### src/rtl/xst_txq_if.sv
// ---------------------------------------------------------------------------
// xst_txq_if
//
// Host-side bundle for the xst_txq queued serial transmitter.
//
// Host -> transmitter:
//   dat_i      frame bit image (start/data/parity/stop already packed)
//   bits_i     number of bit cells to send from dat_i
//   txreg_we_i push request, one frame per asserted cycle
//   txbaud_i   bit cell length minus one, in clocks
// Transmitter -> host:
//   txd_o      serial output line
//   idle_o     shifter and queue both empty
//   brg_o      current baud down-counter
//   full_o     queue holds DEPTH frames
//   level_o    frames waiting in the queue (not counting the one shifting)
//   ovr_o      one-cycle pulse when a push was dropped on a full queue
//
// master: the host (or a testbench); slave: the transmitter.
// ---------------------------------------------------------------------------
interface xst_txq_if #(
  parameter int SR_WIDTH  = 64,
  parameter int BITS_W    = 7,
  parameter int BRG_WIDTH = 16,
  parameter int DEPTH     = 4
);
  localparam int LEVEL_W = $clog2(DEPTH + 1);

  logic [SR_WIDTH-1:0]  dat_i;
  logic [BITS_W-1:0]    bits_i;
  logic                 txreg_we_i;
  logic [BRG_WIDTH-1:0] txbaud_i;

  logic                 txd_o;
  logic                 idle_o;
  logic [BRG_WIDTH-1:0] brg_o;
  logic                 full_o;
  logic [LEVEL_W-1:0]   level_o;
  logic                 ovr_o;

  modport master (
    output dat_i, bits_i, txreg_we_i, txbaud_i,
    input  txd_o, idle_o, brg_o, full_o, level_o, ovr_o
  );

  modport slave (
    input  dat_i, bits_i, txreg_we_i, txbaud_i,
    output txd_o, idle_o, brg_o, full_o, level_o, ovr_o
  );
endinterface

### src/rtl/xst_txq.sv
// ---------------------------------------------------------------------------
// xst_txq
//
// Queued serial transmitter. The host posts pre-formatted frame images
// together with a bit count; frames are shifted out on txd_o one bit cell
// at a time, each cell lasting txbaud_i+1 clocks. A DEPTH-entry queue lets
// several frames be posted back-to-back; a new frame starts on the very
// edge that ends the previous one, so there is no gap on the line.
//
// Ports:
//   clk_i    sole clock, rising edge
//   reset_i  synchronous, active-high reset
//   bus      xst_txq_if slave modport (host data/control in, status out)
//
// Parameters:
//   SR_WIDTH  frame image / shift register width (>= 2)
//   BITS_W    width of the bit count, must be able to hold SR_WIDTH
//   BRG_WIDTH baud counter width
//   DEPTH     queue entries (power of two, >= 2)
//   LSB_FIRST 1: bit 0 leaves first; 0: bit SR_WIDTH-1 leaves first
// ---------------------------------------------------------------------------
module xst_txq #(
  parameter int SR_WIDTH  = 64,
  parameter int BITS_W    = 7,
  parameter int BRG_WIDTH = 16,
  parameter int DEPTH     = 4,
  parameter bit LSB_FIRST = 1'b1
) (
  input logic     clk_i,
  input logic     reset_i,
  xst_txq_if.slave bus
);

  localparam int PTR_W   = $clog2(DEPTH);
  localparam int LEVEL_W = $clog2(DEPTH + 1);

  localparam logic [BITS_W-1:0]  MAX_BITS   = BITS_W'(SR_WIDTH);
  localparam logic [BITS_W-1:0]  ONE_BIT    = BITS_W'(1);
  localparam logic [LEVEL_W-1:0] FULL_LEVEL = LEVEL_W'(DEPTH);
  localparam logic [LEVEL_W-1:0] ONE_LEVEL  = LEVEL_W'(1);
  localparam logic [PTR_W-1:0]   ONE_PTR    = PTR_W'(1);
  localparam logic [BRG_WIDTH-1:0] ONE_BRG  = BRG_WIDTH'(1);

  typedef enum logic {
    ST_IDLE  = 1'b0,
    ST_SHIFT = 1'b1
  } state_t;

  state_t state;
  state_t state_next;

  // Shifter, baud counter and remaining-bit counter of the frame on the wire.
  logic [SR_WIDTH-1:0]  shreg;
  logic [BRG_WIDTH-1:0] brg;
  logic [BITS_W-1:0]    bitcnt;

  // Frame queue storage and bookkeeping.
  logic [SR_WIDTH-1:0] q_dat  [DEPTH];
  logic [BITS_W-1:0]   q_bits [DEPTH];
  logic [PTR_W-1:0]    head;
  logic [PTR_W-1:0]    tail;
  logic [LEVEL_W-1:0]  level;
  logic                ovr;

  logic                push_req;
  logic [BITS_W-1:0]   push_bits;
  logic                q_empty;
  logic                q_full;

  logic                bit_end;
  logic                frame_end;
  logic                do_pop;
  logic                do_bypass;
  logic                do_write;
  logic                do_drop;
  logic                load;
  logic [SR_WIDTH-1:0] load_dat;
  logic [BITS_W-1:0]   load_bits;

  assign q_empty = (level == '0);
  assign q_full  = (level == FULL_LEVEL);

  // Push qualification: oversize counts are clamped to the register width,
  // and a zero-length frame is not a push at all (no entry, no overflow).
  always_comb begin
    push_bits = bus.bits_i;
    if (bus.bits_i > MAX_BITS) begin
      push_bits = MAX_BITS;
    end
    push_req = bus.txreg_we_i && (bus.bits_i != '0);
  end

  // State register.
  always_ff @(posedge clk_i) begin
    if (reset_i) begin
      state <= ST_IDLE;
    end else begin
      state <= state_next;
    end
  end

  // Next-state and transfer decisions. A frame ends on the edge where the
  // last bit cell's counter is zero; the queue head takes priority over a
  // fresh push so frames leave in posting order.
  always_comb begin
    state_next = state;
    bit_end    = 1'b0;
    frame_end  = 1'b0;
    do_pop     = 1'b0;
    do_bypass  = 1'b0;
    case (state)
      ST_IDLE: begin
        if (!q_empty) begin
          do_pop     = 1'b1;
          state_next = ST_SHIFT;
        end else if (push_req) begin
          do_bypass  = 1'b1;
          state_next = ST_SHIFT;
        end
      end
      ST_SHIFT: begin
        bit_end   = (brg == '0);
        frame_end = bit_end && (bitcnt == ONE_BIT);
        if (frame_end) begin
          if (!q_empty) begin
            do_pop = 1'b1;
          end else if (push_req) begin
            do_bypass = 1'b1;
          end else begin
            state_next = ST_IDLE;
          end
        end
      end
      default: begin
        state_next = ST_IDLE;
      end
    endcase
  end

  // A push that is not loaded straight into the shifter goes to the queue.
  // A simultaneous pop frees a slot, so a full queue still accepts it.
  always_comb begin
    do_write  = push_req && !do_bypass && (!q_full || do_pop);
    do_drop   = push_req && !do_bypass && q_full && !do_pop;
    load      = do_pop || do_bypass;
    load_dat  = bus.dat_i;
    load_bits = push_bits;
    if (do_pop) begin
      load_dat  = q_dat[head];
      load_bits = q_bits[head];
    end
  end

  // Shifter datapath. Loading a frame restarts the baud counter from
  // txbaud_i; at each bit end the register moves toward the output end,
  // back-filling with idle-level ones, and the baud value is re-sampled.
  always_ff @(posedge clk_i) begin
    if (reset_i) begin
      shreg  <= '0;
      brg    <= '0;
      bitcnt <= '0;
    end else if (load) begin
      shreg  <= load_dat;
      bitcnt <= load_bits;
      brg    <= bus.txbaud_i;
    end else if (state == ST_SHIFT) begin
      if (!bit_end) begin
        brg <= brg - ONE_BRG;
      end else if (frame_end) begin
        shreg  <= '0;
        brg    <= '0;
        bitcnt <= '0;
      end else begin
        if (LSB_FIRST) begin
          shreg <= {1'b1, shreg[SR_WIDTH-1:1]};
        end else begin
          shreg <= {shreg[SR_WIDTH-2:0], 1'b1};
        end
        bitcnt <= bitcnt - ONE_BIT;
        brg    <= bus.txbaud_i;
      end
    end
  end

  // Queue storage. Contents need no reset: the level counter decides
  // which entries are meaningful.
  always_ff @(posedge clk_i) begin
    if (do_write) begin
      q_dat[tail]  <= bus.dat_i;
      q_bits[tail] <= push_bits;
    end
  end

  // Queue pointers, occupancy and the overflow pulse. Pointers wrap
  // naturally because DEPTH is a power of two.
  always_ff @(posedge clk_i) begin
    if (reset_i) begin
      head  <= '0;
      tail  <= '0;
      level <= '0;
      ovr   <= 1'b0;
    end else begin
      ovr <= do_drop;
      if (do_write) begin
        tail <= tail + ONE_PTR;
      end
      if (do_pop) begin
        head <= head + ONE_PTR;
      end
      case ({do_write, do_pop})
        2'b10:   level <= level + ONE_LEVEL;
        2'b01:   level <= level - ONE_LEVEL;
        default: level <= level;
      endcase
    end
  end

  // Line and status outputs. The line rests high whenever nothing shifts.
  always_comb begin
    bus.txd_o = 1'b1;
    if (state == ST_SHIFT) begin
      bus.txd_o = LSB_FIRST ? shreg[0] : shreg[SR_WIDTH-1];
    end
    bus.brg_o   = brg;
    bus.idle_o  = (state == ST_IDLE) && q_empty;
    bus.full_o  = q_full;
    bus.level_o = level;
    bus.ovr_o   = ovr;
  end

endmodule

### src/flat_wrapper.sv
// flat-port wrapper written by rule: the top's interface ports become plain ports
module xst_txq_flat 
#(
  parameter int SR_WIDTH  = 64,
  parameter int BITS_W    = 7,
  parameter int BRG_WIDTH = 16,
  parameter int DEPTH     = 4,
  parameter bit LSB_FIRST = 1'b1
)
  (clk_i, reset_i, bus_dat_i, bus_bits_i, bus_txreg_we_i, bus_txbaud_i, bus_txd_o, bus_idle_o, bus_brg_o, bus_full_o, bus_level_o, bus_ovr_o);
  xst_txq_if #(.SR_WIDTH(SR_WIDTH), .BITS_W(BITS_W), .BRG_WIDTH(BRG_WIDTH), .DEPTH(DEPTH)) bus_i ();
  input logic clk_i;
  input logic reset_i;
  input wire logic [$bits(bus_i.dat_i)-1:0] bus_dat_i;
  input wire logic [$bits(bus_i.bits_i)-1:0] bus_bits_i;
  input wire logic [$bits(bus_i.txreg_we_i)-1:0] bus_txreg_we_i;
  input wire logic [$bits(bus_i.txbaud_i)-1:0] bus_txbaud_i;
  output wire logic [$bits(bus_i.txd_o)-1:0] bus_txd_o;
  output wire logic [$bits(bus_i.idle_o)-1:0] bus_idle_o;
  output wire logic [$bits(bus_i.brg_o)-1:0] bus_brg_o;
  output wire logic [$bits(bus_i.full_o)-1:0] bus_full_o;
  output wire logic [$bits(bus_i.level_o)-1:0] bus_level_o;
  output wire logic [$bits(bus_i.ovr_o)-1:0] bus_ovr_o;
  assign bus_i.dat_i = bus_dat_i;
  assign bus_i.bits_i = bus_bits_i;
  assign bus_i.txreg_we_i = bus_txreg_we_i;
  assign bus_i.txbaud_i = bus_txbaud_i;
  assign bus_txd_o = bus_i.txd_o;
  assign bus_idle_o = bus_i.idle_o;
  assign bus_brg_o = bus_i.brg_o;
  assign bus_full_o = bus_i.full_o;
  assign bus_level_o = bus_i.level_o;
  assign bus_ovr_o = bus_i.ovr_o;
  xst_txq #(.SR_WIDTH(SR_WIDTH), .BITS_W(BITS_W), .BRG_WIDTH(BRG_WIDTH), .DEPTH(DEPTH), .LSB_FIRST(LSB_FIRST)) u_core (.clk_i(clk_i), .reset_i(reset_i), .bus(bus_i));
endmodule
### config.mk
export PLATFORM = asap7
export DESIGN_NAME = xst_txq_flat
export DESIGN_NICKNAME = d
export VERILOG_FILES = /design/src/rtl/xst_txq_if.sv /design/src/rtl/xst_txq.sv /design/src/flat_wrapper.sv
export SDC_FILE = /design/constraint.sdc
export NUM_CORES = 1
export LEC_CHECK = 0
export BUFFER_PORTS_ARGS = -buffer_cell BUFx2_ASAP7_75t_R
export CORE_UTILIZATION = 66
export CORNER = BC
export CTS_CLUSTER_SIZE = 20
export DETAILED_ROUTE_END_ITERATION = 7
export PLACE_DENSITY = 0.95
export SLEW_MARGIN = 20
export SYNTH_ARGS = -nofsm -noshare
export SYNTH_HDL_FRONTEND = slang
export SYNTH_SLANG_ARGS = --single-unit
### constraint.sdc
# times in ps, capacitances in fF
create_clock -name clk_i -period 750 [get_ports clk_i]
set_clock_uncertainty 20 [all_clocks]
set_input_delay 150 -clock clk_i [delete_from_list [all_inputs] [get_ports clk_i]]
set_output_delay 150 -clock clk_i [all_outputs]
set_load 5 [all_outputs]
; After elaboration in Yosys (flattened, before gate mapping)
; Memory sizes are Yosys's and may differ from the RTL's. A register that Yosys moved wholly into a read port is not among the register bits.
; Index checks and enable logic that the tools add are counted.
[totals]
regBits = 96
ram_bits = 284
output_inout_bits = 23
mem_count = 2
[memory_table]
columns = name, words, width, read_ports, rd_ports_with_merged_regs, wr, line
row1 = u_core.q_dat, 4, 64, 1, 1, 1, xst_txq.sv:58  ; logic [SR_WIDTH-1:0] q_dat [DEPTH];
row2 = u_core.q_bits, 4, 7, 1, 1, 1, xst_txq.sv:59  ; logic [BITS_W-1:0] q_bits [DEPTH];
[op_classes]
addsub = 6
n_lt_le_gt_ge = 1
n_eq_ne = 4
n_mux = 35
bitwise_logic = 1
reduce_logical = 19
[ops]
columns = cell, count
row1 = 2-to-1 mux 64 bit, 5
row2 = 2-to-1 mux 16 bit, 4
row3 = 2-to-1 mux 7 bit, 6
row4 = zero test 16 bit, 1
row5 = subtractor 16 x 1 -> 16 bit (second input constant), 1
row6 = 2-to-1 mux 1 bit, 12
row7 = 2-to-1 mux 2 bit, 4
row8 = equality test 7 x 1 -> 1 bit (second input constant), 1
row9 = greater-than comparator 7 bit (second input constant), 1
row10 = logical AND 1 bit, 7
row11 = nonzero test 7 bit, 1
row12 = subtractor 7 x 1 -> 7 bit (second input constant), 1
row13 = one-hot mux 1 bit (2 select lines), 3
row14 = one-hot mux 3 bit (2 select lines), 1
row15 = nonzero test 2 bit, 3
row16 = adder 2 x 1 -> 2 bit (second input constant), 2
row17 = adder 3 x 1 -> 3 bit (second input constant), 1
row18 = equality test 3 bit (second input constant), 1
row19 = zero test 1 bit, 3
row20 = zero test 3 bit, 1
row21 = subtractor 3 x 1 -> 3 bit (second input constant), 1
row22 = equality test 2 x 1 -> 1 bit (second input constant), 1
row23 = equality test 2 bit (second input constant), 1
row24 = logical OR 1 bit, 2
row25 = other kinds (2), 2

; Longest topological paths before layout
; Gate-level depths: netlist of run 1.
[depth]
depth_word = 11
mapped_depth = 10

; Worst setup path before layout of run 1
; Ideal clock, no wire load.
[synth_path]
path_type = in2reg
start = input bus_bits_i[6]
end = register u_core.shreg[13]
setup_time_ps = 10.1
arrival_time_ps = 329.7
slack_ps = 390.2
path_stages = 9
n_path_buf = 3
cell_sequence = OR4x1 > OA21x2 > OA21x2 > BUFx3 > AND2x4 > BUFx6f > BUFx4f > OA211x2 > OA211x2
[synth_via]
elab_chain_len = 9
elab_cells_between_ends = 11
[synth_lines]
columns = item, line
row1 = start: declaration, flat_wrapper.sv:15  ; input wire logic [$bits(bus_i.bits_i)-1:0] bus_bits_i;
row2 = nonzero test 7 bit *, xst_txq.sv:90  ; push_req = bus.txreg_we_i && (bus.bits_i != '0);
row3 = logical AND 1 bit *, xst_txq.sv:90
row4 = 2-to-1 mux 1 bit *, "xst_txq.sv:116, xst_txq.sv:127"
row5 = 2-to-1 mux 1 bit *, "xst_txq.sv:113, xst_txq.sv:125"
row6 = 2-to-1 mux 1 bit, xst_txq.sv:124  ; if (frame_end) begin
row7 = one-hot mux 1 bit (2 select lines) *, xst_txq.sv:111  ; case (state)
row8 = logical OR 1 bit *, xst_txq.sv:145  ; load = do_pop || do_bypass;
row9 = nonzero test 2 bit (no line), --
row10 = AND reduction 2 bit (no line), --
row11 = end signal: assignment, xst_txq.sv:163  ; shreg <= load_dat;
row12 = end signal: assignment, xst_txq.sv:175  ; shreg <= {1'b1, shreg[SR_WIDTH-1:1]};
row13 = end signal: assignment, xst_txq.sv:177  ; shreg <= {shreg[SR_WIDTH-2:0], 1'b1};
row14 = end: declaration, xst_txq.sv:53  ; logic [SR_WIDTH-1:0] shreg;
; Mark *: on every way between the ends. The rest lies on a longest branch, timed or not.
; A chain may end at the register's enable or synchronous reset.

; Worst setup path in the final report of run 1
[layout_path]
start = register u_core.level[1] (netlist: u_core.bus.level_o[1])
end = memory u_core.q_dat[1][18]
[layout_via]
elab_chain_len = 9
elab_cells_between_ends = 15
[layout_lines]
columns = item, line
row1 = start: declaration, xst_txq.sv:62  ; logic [LEVEL_W-1:0] level;
row2 = start signal: assignment, xst_txq.sv:211  ; 2'b10: level <= level + ONE_LEVEL;
row3 = start signal: assignment, xst_txq.sv:212  ; 2'b01: level <= level - ONE_LEVEL;
row4 = start signal: assignment, xst_txq.sv:213  ; default: level <= level;
row5 = zero test 3 bit, xst_txq.sv:80  ; assign q_empty = (level == '0);
row6 = 2-to-1 mux 1 bit, "xst_txq.sv:113, xst_txq.sv:125"
row7 = 2-to-1 mux 1 bit, xst_txq.sv:124
row8 = one-hot mux 1 bit (2 select lines), xst_txq.sv:111
row9 = zero test 1 bit, xst_txq.sv:143  ; do_write = push_req && !do_bypass && (!q_full || do_pop);
row10 = logical AND 1 bit, xst_txq.sv:143
row11 = logical AND 1 bit *, xst_txq.sv:143
row12 = 2-to-1 mux 1 bit *, xst_txq.sv:188  ; if (do_write) begin
row13 = 2-to-1 mux 1 bit (implied by the code) *, xst_txq.sv:189  ; q_dat[tail] <= bus.dat_i;
row14 = end: declaration, xst_txq.sv:58
; Marks and branches as above.

==> out/metrics.yaml, run 1 <==
logic_synthesis:
  ys_types: 38
  avgSynthCellArea_um2: 0.126
  syn_nets: 2217
  netlist_area_um2: 269
  synthFlopType: "DFFHQNx1"
  yosys_warnings: 1
  synth-async-reset-ratio: 0
  yosys.area.top_type: "DFFHQNx1"
  yosysSeqAreaShare: 0.414
  ys_seq_elements: 382
  synth_common_cells: "DFFHQNx1, AO21x1, NOR2x1"
  yosys-top-cells-area: "DFFHQNx1, OA211x2, AO21x1"
  synthMostInstantiatedCell: "DFFHQNx1"
  netlist_instances: 2127
  synth.top_cell.area_share: 0.414
grt:
  grt-ovfl-total: 0
  grt_pass1_vias: 17402
  grt_pass1_wl_um: 8200
  track_usage: 0.124
  grt_max_degree: 118
cts:
  root_buffer: "BUFx4"
  clock_path_buffers: 3
  cts_hold_buf: 0
  clkSinkCount: 382
  cts_buffers: 43
  clock_latency_ps: 73
  clkTransAtPathRegs_ps: 13
  cts_tree: "built"
  htreeDepth: 2
  cts_setup_buffers: 0
  cts_resized: 0
timing:
  whs_ps: 24.9
  finalMaxSlewViolations: 0
  clock.fmax_mhz: 1950
  setup-violations-final: 0
  fin_crit_sh: 0.685
  worst_pin_slew_ps: 299
  relSlewSlack: 0.0646
  rsz0062_at_grt: "false"
  fin_tns_setup_ps: 0
  min_period_ps: 514
  hold_violations: 0
die:
  die_area_um2: 492
  row_count: 74
  coreArea_um2: 402
  die_h_um: 22.2
  initial_core_util: 0.669
  fp.dieW_um: 22.2
  num_io_pins: 113
cells_and_area:
  nets: 2213
  antenna_cells: 0
  fin_area_um2: 280
  drive_above_1_share: 0.259
  syn_to_final_growth_pct: 4.03
  fin_cells: 2301
detailed_routing:
  drc_errors: 0
  vias: 18611
  first_iter_violations: 532
  first_pass_iters: 6
  drt_wl_total_um: 5140
  avgViaCountPerCell: 8.09
  avgRoutedWirePerCell_um: 2.24
  antenna_left: 0
setup_path:
  critical-path-max-stage-delay_ps: 96
  crit_type: "reg -> reg"
  critPathMaxFanout: 58
  required_ps: 799
  crit_slowest_cell: "AND4x2"
  end_kind: "flop"
  start_kind: "flop"
  cp.arrival_ps: 563
  path_cells: "NAND3x2 -> BUFx3 -> OR5x1 -> OA31x2 -> AND4x2 -> BUFx6f -> NOR2x1 -> AO21x1"
power:
  vdd_drop_max_v: 0.00370
  leakage_nw: 170
  p_total_mw: 3.29
  powerDensity_nw_per_um2: 11700
placement:
  io_buffers: 112
  dp_cells: 2224
  place_congestion: 0.570
  placed_area_um2: 269
  hpwl_um: 3060
run_status:
  outcome: "finished clean"
hold_path:
  hold_path.class: "reg -> reg"
run:
  maxCapViolCount: 0
[per-stage QoR]
stage	setup slack [ps]	util
after floorplan	390	-
final	236	0.695
after global placement	249	0.668
after global routing	232	0.695
after CTS	266	0.694
after detailed placement	243	0.668
[final cells by class]
cell class / instances / area, µm²
tap: 148 / 4.32
clock inverter: 2 / 0.175
multi-input combinational: 1390 / 135
clock buffer: 73 / 10.1
timing repair buffer: 130 / 10.7
fill: 1842 / 123
inverter: 176 / 7.73
sequential: 382 / 111
[metal layers]
metal / GRT usage / wire length (µm) / part of all wire / up-vias
M5: 0.0319 / 185 / 0.036 / 0
M2: 0.275 / 1730 / 0.34 / 9953
M3: 0.268 / 2630 / 0.51 / 1258
M1: - / - / - / 7227
M6: 0 / 0 / 0 / 0
M4: 0.0274 / 600 / 0.12 / 173
M7: 0 / 0 / 0 / -
[cells in the final DEF, fill, tap and decap left out, drive strengths merged, types with 18 or more instances in the layout]
cell type	instances
AO21	312
AND3	24
OR3	77
OA21	21
OAI21	69
DFFHQN	382
INV	178
OA211	281
NAND2	223
AND2	22
NOR2	296
AND4	18
BUF	203
[flip-flops by register name, indices dropped and copies added, names as in the netlist, named ones only]
signal              flops
u_core.bitcnt           7
u_core.bus.level_o      3
u_core.shreg           64
u_core.q_dat          256
u_core.tail             2
u_core.head             2
u_core.bus.ovr_o        1
u_core.state            1
u_core.q_bits          28
u_core.bus.brg_o       16
[cell families (layout without fill, tap and decap cells)]
kind of cell           Yosys count  count (layout)  synth area share
buffers and inverters          355             381            0.0831
flip-flops                     382             382             0.414
AND/OR/NAND/NOR                677             677             0.224
AO/OA/AOI/OAI                  707             707             0.275
XOR/XNOR                         6               6           0.00358
[worst max-delay path, delay by kind of cell, from the launching register on]
family	cells	cell delay [ps]
DFF	1	61
buffers and inverters	2	99
AOI/OAI and AO/OA	2	43
and+or+nand+nor	4	202
[final timing paths]
check                              from                  end  slack, ps  cells after the start
setup / recovery  u_core.bus.level_o[1]  u_core.q_dat[1][18]        236                      8
hold / removal         u_core.shreg[63]     u_core.shreg[63]         25                      1
setup reg to reg  u_core.bus.level_o[1]  u_core.q_dat[1][18]        236                      8
hold reg to reg        u_core.shreg[63]     u_core.shreg[63]         25                      1
[power breakdown]
part | switching, mW | internal [mW] | total [mW]
sequential | 0.250 | 1.31 | 1.56
combinational | 0.485 | 0.653 | 1.14
clock | 0.270 | 0.324 | 0.594
(Power assumes the default switching activity.)
==> run 2: changes to the inputs <==
--- a/config.mk
+++ b/config.mk
@@ -6,11 +6,11 @@
 export NUM_CORES = 1
 export LEC_CHECK = 0
 export BUFFER_PORTS_ARGS = -buffer_cell BUFx2_ASAP7_75t_R
-export CORE_UTILIZATION = 66
+export CORE_UTILIZATION = 55
 export CORNER = BC
 export CTS_CLUSTER_SIZE = 20
 export DETAILED_ROUTE_END_ITERATION = 7
-export PLACE_DENSITY = 0.95
+export PLACE_DENSITY = 0.88
 export SLEW_MARGIN = 20
 export SYNTH_ARGS = -nofsm -noshare
 export SYNTH_HDL_FRONTEND = slang
==> constraint.sdc (replaced) <==
# times in ps, capacitances in fF
create_clock -name clk_i -period 450 [get_ports clk_i]
set_clock_uncertainty 20 [all_clocks]
set_input_delay 90 -clock clk_i [delete_from_list [all_inputs] [get_ports clk_i]]
set_output_delay 90 -clock clk_i [all_outputs]
set_load 5 [all_outputs]
==> run 2 against run 1 <==
Net effect:
- hold slack got worse by 10 ps
- flip-flop and latch count unchanged
- die area increased by 18%
- total power increased by 64%
- clock-buffer cell count decreased by 42
- core utilization decreased by 11 points
- register-to-register slack got worse by 150 ps
- sequential share of layout area decreased by 0.093 points
- critical path depth decreased by 2
- critical path type unchanged
- critical endpoint is now u_core.shreg[26]
- largest power group unchanged
==> out/metrics.yaml, run 2 (synthesized netlist as in run 1, its figures left out) <==
cells_and_area:
  antenna_cells: 0  # unchanged
  n_fill_cell: 2272  # +23%
  mostFrequentLayoutCell: "DFFHQNx1"
  ff_latch_area_um2: 111  # unchanged
  syn_to_final_growth_pct: 4.27
  top_register: "u_core.q_dat"
  multiInputGateArea_um2: 135  # unchanged
  largest_reg_flops: 256  # unchanged
  top_regs: "u_core.q_dat (256), u_core.shreg (64), u_core.q_bits (28)"
  nets: 2213  # unchanged
  most-common-layout-cells: "DFFHQNx1, AO21x1, NOR2x1, OA211x2, NAND2x1"
  drive_above_1_share: 0.251  # -0.00765
die:
  die_area_um2: 582  # +18%
  row_count: 81  # +9.5%
  initial_core_util: 0.557  # -0.112
  num_io_pins: 113  # unchanged
  die_h_um: 24.1  # +8.7%
  coreArea_um2: 483  # +20%
  fp.dieW_um: 24.1  # +8.7%
timing:
  clock.fmax_mhz: 2750  # +41%
  finalWorstSetupSlack_ps: 86.2  # -150 ps
  setup-violations-final: 0  # unchanged
  fin_tns_setup_ps: 0  # unchanged
  fin_crit_sh: 0.808  # +0.123
  min_period_ps: 364  # -150 ps
  relSlewSlack: 0.514  # +0.449
  hold_violations: 0  # unchanged
  worst_pin_slew_ps: 156  # -144 ps
  finalMaxSlewViolations: 0  # unchanged
  rsz0062_at_grt: "false"
detailed_routing:
  antenna_left: 0  # unchanged
  drc_errors: 0  # unchanged
  first_pass_iters: 4  # -2
  vias: 18403  # -1.1%
  avgRoutedWirePerCell_um: 2.26  # +0.90%
  avgViaCountPerCell: 8.03  # -0.77%
  wl_m2_um: 1880  # +9.1%
  first_iter_violations: 503  # -5.5%
  wl_m3_um: 2590  # -1.5%
  wl_m4_um: 523  # -13%
  drt_wl_total_um: 5170  # +0.54%
grt:
  grt_pass1_wl_um: 8190  # about the same
  grt_pass1_vias: 16936  # -2.7%
  track_usage: 0.104  # -0.0206
  grt-ovfl-total: 0  # unchanged
  grt_max_degree: 75  # -36%
placement:
  pre_cts_ws_ps: 87.6  # -156 ps
  hpwl_um: 3250  # +6.1%
  place_congestion: 0.610  # +7.1%
  io_buffers: 112  # unchanged
cts:
  clkTransAtPathRegs_ps: 13  # about the same
  cts_resized: 0  # unchanged
  clkSinkCount: 382  # unchanged
  cts_hold_buf: 0  # unchanged
  htreeDepth: 1  # -1
  clock_path_buffers: 3  # unchanged
  root_buffer: "BUFx8"
  cts_buffers: 23  # -47%
  clock_latency_ps: 73  # about the same
  cts_setup_buffers: 0  # unchanged
  cts_tree: "built"
power:
  p_total_mw: 5.39  # +64%
  leakage_nw: 172  # +1.5%
  powerDensity_nw_per_um2: 19200  # +63%
  vdd_drop_max_v: 0.0121  # +230%
setup_path:
  rr_worst_depth: 6  # -2
  crit_type: "reg -> reg"
  critPathTopFamily: "buffers and inverters"
  path_cells: "INVx2 -> BUFx3 -> OA211x2 -> OR3x1 -> OA211x2 -> OA211x2"
  crit_slowest_cell: "DFFHQNx1"
  required_ps: 499  # -300 ps
  path_depth: 6  # -2
  critPathMaxFanout: 48  # -17%
  end_kind: "flop"
  critPathBufInv: 2  # unchanged
  critical-path-max-stage-delay_ps: 87  # -9 ps
  crit_top_cell: "OA211x2"
  start_kind: "flop"
  cp.arrival_ps: 413  # -150 ps
run_status:
  outcome: "finished clean"
run:
  maxCapViolCount: 0  # unchanged
hold_path:
  min_path_cells: 2  # +1
  hold_path.class: "in -> reg"
-- run 2: layer usage --
layer | vias to the layer above | share of wire | track usage
M1 | 7205 | - | -
M2 | 9922 | 0.36 | 0.243
M3 | 1136 | 0.50 | 0.220
M4 | 140 | 0.10 | 0.0172
M5 | 0 | 0.033 | 0.0225
M6 | 0 | 0 | 0
M7 | - | 0 | 0
-- run 2: worst paths after layout --
check             slack (ps)              from                    to
hold reg to reg           23  u_core.shreg[63]      u_core.shreg[63]
setup reg to reg          86              flop      u_core.shreg[26]
setup / recovery          86              flop      u_core.shreg[26]
hold / removal            15  bus_txbaud_i[13]  u_core.bus.brg_o[13]
-- run 2: cell type report --
type	count	area share
multi-input cells	1390	0.483
flip-flops and latches	382	0.397
repair buffers	150	0.0462
inverters	176	0.0275
clock buffers	31	0.0274
well taps	162	0.0168
clock inverters	2	0.00187
-- run 2: metrics by stage --
stage	utilization	instances	hold WS (ps)	cell area, µm²
2_1_floorplan	-	2127	21.5	269
3_3_place_gp	0.564	2260	23.2	272
3_5_place_dp	0.564	2260	22.8	272
4_1_cts	0.581	2293	11.4	281
5_1_grt	0.581	2293	11.1	281
6_report	0.581	2293	14.7	281
-- run 2: worst reg2reg max path: stages, from the launching register on --
cell      delay, ps
DFFHQNx1         87
INVx2            81
BUFx3            54
OA211x2          48
OR3x1            20
OA211x2          29
OA211x2          23
-- run 2: power by group --
group	switching, mW	internal, mW
combinational	0.806	1.06
clock	0.448	0.479
sequential	0.416	2.18
==> run 3: changes to the inputs <==
--- a/config.mk
+++ b/config.mk
@@ -5,12 +5,13 @@
 export SDC_FILE = /design/constraint.sdc
 export NUM_CORES = 1
 export LEC_CHECK = 0
+export ABC_AREA = 1
 export BUFFER_PORTS_ARGS = -buffer_cell BUFx2_ASAP7_75t_R
-export CORE_UTILIZATION = 55
+export CORE_UTILIZATION = 62
 export CORNER = BC
 export CTS_CLUSTER_SIZE = 20
 export DETAILED_ROUTE_END_ITERATION = 7
-export PLACE_DENSITY = 0.88
+export PLACE_DENSITY = 0.92
 export SLEW_MARGIN = 20
 export SYNTH_ARGS = -nofsm -noshare
 export SYNTH_HDL_FRONTEND = slang
==> constraint.sdc (replaced) <==
# times in ps, capacitances in fF
create_clock -name clk_i -period 375 [get_ports clk_i]
set_clock_uncertainty 20 [all_clocks]
set_input_delay 75 -clock clk_i [delete_from_list [all_inputs] [get_ports clk_i]]
set_output_delay 75 -clock clk_i [all_outputs]
set_load 5 [all_outputs]
==> run 3 against run 2 <==
Net effect:
- critical path depth rose by 4
- clock power rose by 20%
- combinational power rose by 61%
- core utilization rose by 5.8 points
- register-to-register slack got worse by 65 ps
- largest power group unchanged
==> out/metrics.yaml, run 3 <==
run_status:
  outcome: "finished clean"
timing:
  relSlewSlack: 0.200  # -0.313
  min_period_ps: 354  # -9.85 ps
  fin_tns_setup_ps: 0  # unchanged
  whs_ps: 6.27  # -8.45 ps
  clock.fmax_mhz: 2830  # +2.8%
  rsz0062_at_grt: "false"
  worst_pin_slew_ps: 256  # +100 ps
  setup-violations-final: 0  # unchanged
  finalMaxSlewViolations: 0  # unchanged
  finalWorstSetupSlack_ps: 21.1  # -65.2 ps
  fin_crit_sh: 0.944  # +0.135
  hold_violations: 0  # unchanged
die:
  die_area_um2: 623  # +7.2%
  initial_core_util: 0.630  # +0.0730
  coreArea_um2: 519  # +7.5%
  die_h_um: 25.0  # +3.5%
  row_count: 84  # +3.7%
  fp.dieW_um: 25.0  # +3.5%
  num_io_pins: 113  # unchanged
cells_and_area:
  most-common-layout-cells: "AO21x1, DFFHQNx1, NAND2x1, NAND3x1, OA21x2"
  ff_latch_area_um2: 111  # about the same
  fin_area_um2: 332  # +18%
  top_register: "u_core.q_dat"
  final_util: 0.639  # +0.0585
  top_regs: "u_core.q_dat (256), u_core.shreg (64), u_core.q_bits (28)"
  syn_to_final_growth_pct: 1.48
  mostFrequentLayoutCell: "AO21x1"
  fin_cells: 2580  # +13%
  n_fill_cell: 2291  # +0.84%
  drive_above_1_share: 0.201  # -0.0496
  nets: 2494  # +13%
  largest_reg_flops: 256  # unchanged
  antenna_cells: 0  # unchanged
  multiInputGateArea_um2: 188  # +39%
placement:
  placed_area_um2: 323  # +19%
  pre_cts_ws_ps: 36.3  # -51.3 ps
  place_congestion: 0.560  # -8.2%
  hpwl_um: 3840  # +18%
  io_buffers: 112  # unchanged
  dp_cells: 2537  # +12%
detailed_routing:
  drc_errors: 0  # unchanged
  wl_m3_um: 3220  # +24%
  antenna_left: 0  # unchanged
  avgRoutedWirePerCell_um: 2.40  # +6.4%
  first_pass_iters: 4  # unchanged
  drt_wl_total_um: 6190  # +20%
  wl_m2_um: 2090  # +11%
  avgViaCountPerCell: 8.36  # +4.1%
  wl_m4_um: 693  # +33%
  first_iter_violations: 547  # +8.7%
  vias: 21559  # +17%
logic_synthesis:
  yosys_warnings: 1  # unchanged
  ys_seq_elements: 382  # unchanged
  synth_common_cells: "AO21x1, DFFHQNx1, NAND2x1"
  synthFlopType: "DFFHQNx1"
  syn_nets: 2571  # +16%
  netlist_instances: 2481  # +17%
  synth.top_cell.area_share: 0.341  # -0.0735
  netlist_area_um2: 327  # +22%
  avgSynthCellArea_um2: 0.132  # +4.2%
  yosys.area.top_type: "DFFHQNx1"
  yosysSeqAreaShare: 0.341  # -0.0735
  yosys-top-cells-area: "DFFHQNx1, AO21x1, NAND3x1"
  synthMostInstantiatedCell: "AO21x1"
  ys_types: 29  # -24%
  synth-async-reset-ratio: 0  # unchanged
cts:
  htreeDepth: 1  # unchanged
  clkSinkCount: 382  # unchanged
  root_buffer: "BUFx8"
  clock_latency_ps: 72  # about the same
  clkTransAtPathRegs_ps: 18  # +5 ps
  clock_path_buffers: 3  # unchanged
  cts_tree: "built"
  cts_buffers: 23  # unchanged
setup_path:
  cp.arrival_ps: 395  # -18 ps
  end_kind: "flop"
  required_ps: 416  # -83 ps
  start_kind: "flop"
  crit_type: "reg -> reg"
  r2r_slack_ps: 21  # -65 ps
  critPathMaxFanout: 57  # +19%
power:
  clock_power_share: 0.153  # -0.019
  leakage_nw: 202  # +17%
  switchingPower_mw: 2.61  # +56%
  powerDensity_nw_per_um2: 21800  # +14%
  p_total_mw: 7.25  # +35%
  sequentialPowerShare: 0.430  # -0.051
  sw_frac_of_total: 0.360  # +0.0495
  vdd_drop_max_v: 0.00733  # -39%
  combPwrFrac: 0.417  # +0.070
  internal-power_mw: 4.64  # +25%
grt:
  grt_pass1_wl_um: 9960  # +22%
  grt_max_degree: 143  # +91%
  grt_pass1_vias: 20215  # +19%
  track_usage: 0.119  # +0.0155
  grt-ovfl-total: 0  # unchanged
hold_path:
  hold_path.class: "in -> reg"
run:
  maxCapViolCount: 0  # unchanged
[run 3: cell count changes after synthesis, moves of 32 or more]
cell and delta:
BUFx2 +112, NAND3x1 +245, INVx1 -122, NAND2x2 +32
OA211x2 -281, NOR2x1 -265, AO21x1 +353, OR3x1 -76
NAND2x1 +127, AOI21x1 +95, OA21x2 +126
[run 3: layer usage]
layer	global-route usage	vias up
M5	0.0241	2
M4	0.0183	153
M3	0.262	1361
M7	0	-
M2	0.269	11807
M1	-	8236
M6	0	0
[run 3: cell type report]
cell class | instances | share of cell area
clock inverter | 1 | 0.000659
multi-input combinational | 1751 | 0.567
tap | 168 | 0.0148
inverter | 55 | 0.00751
clock buffer | 32 | 0.0230
sequential | 382 | 0.336
timing repair buffer | 191 | 0.0511
[run 3: power by group through the flow]
stage	sequential (mW)	clock [mW]	combinational, mW
after floorplan	3.12	0	2.82
after global placement	3.15	0	2.93
after detailed placement	3.18	0	2.99
after CTS	3.12	1.11	3.01
after global routing	3.16	1.15	3.14
final	3.12	1.11	3.02
[run 3: what timing repair did]
action,CTS,global route
setup buffers,0,0
hold buffers,9,1
gates resized for setup,0,0
endpoints found under the hold margin,9,1
[run 3: final timing paths]
path | start | end | depth (start not counted)
min | bus_dat_i[30] | u_core.q_dat[3][30] | 3
max reg2reg | u_core.bus.brg_o[0] | u_core.q_dat[3][34] | 10
min reg2reg | u_core.q_dat[1][47] | u_core.q_dat[1][47] | 2
max | u_core.bus.brg_o[0] | u_core.q_dat[3][34] | 10
[run 3: cells by family after synthesis]
group | count (synthesis) | synth area share
AOI/OAI and AO/OA | 994 | 0.289
xor gates and xnor gates | 7 | 0.00343
buffers and inverters | 348 | 0.0852
DFF | 382 | 0.341
and+or+nand+nor | 750 | 0.282
[run 3: critical path: stages, from the launching register on]
cell and delay, ps:
DFFHQNx1 50, NAND2x2 21, NOR2x2 17, NAND2x2 19, OAI21x1 14, NAND2x2 23, AND2x2 31, NOR2x2 23
BUFx6f 27, AO21x1 38, NAND2x1 9
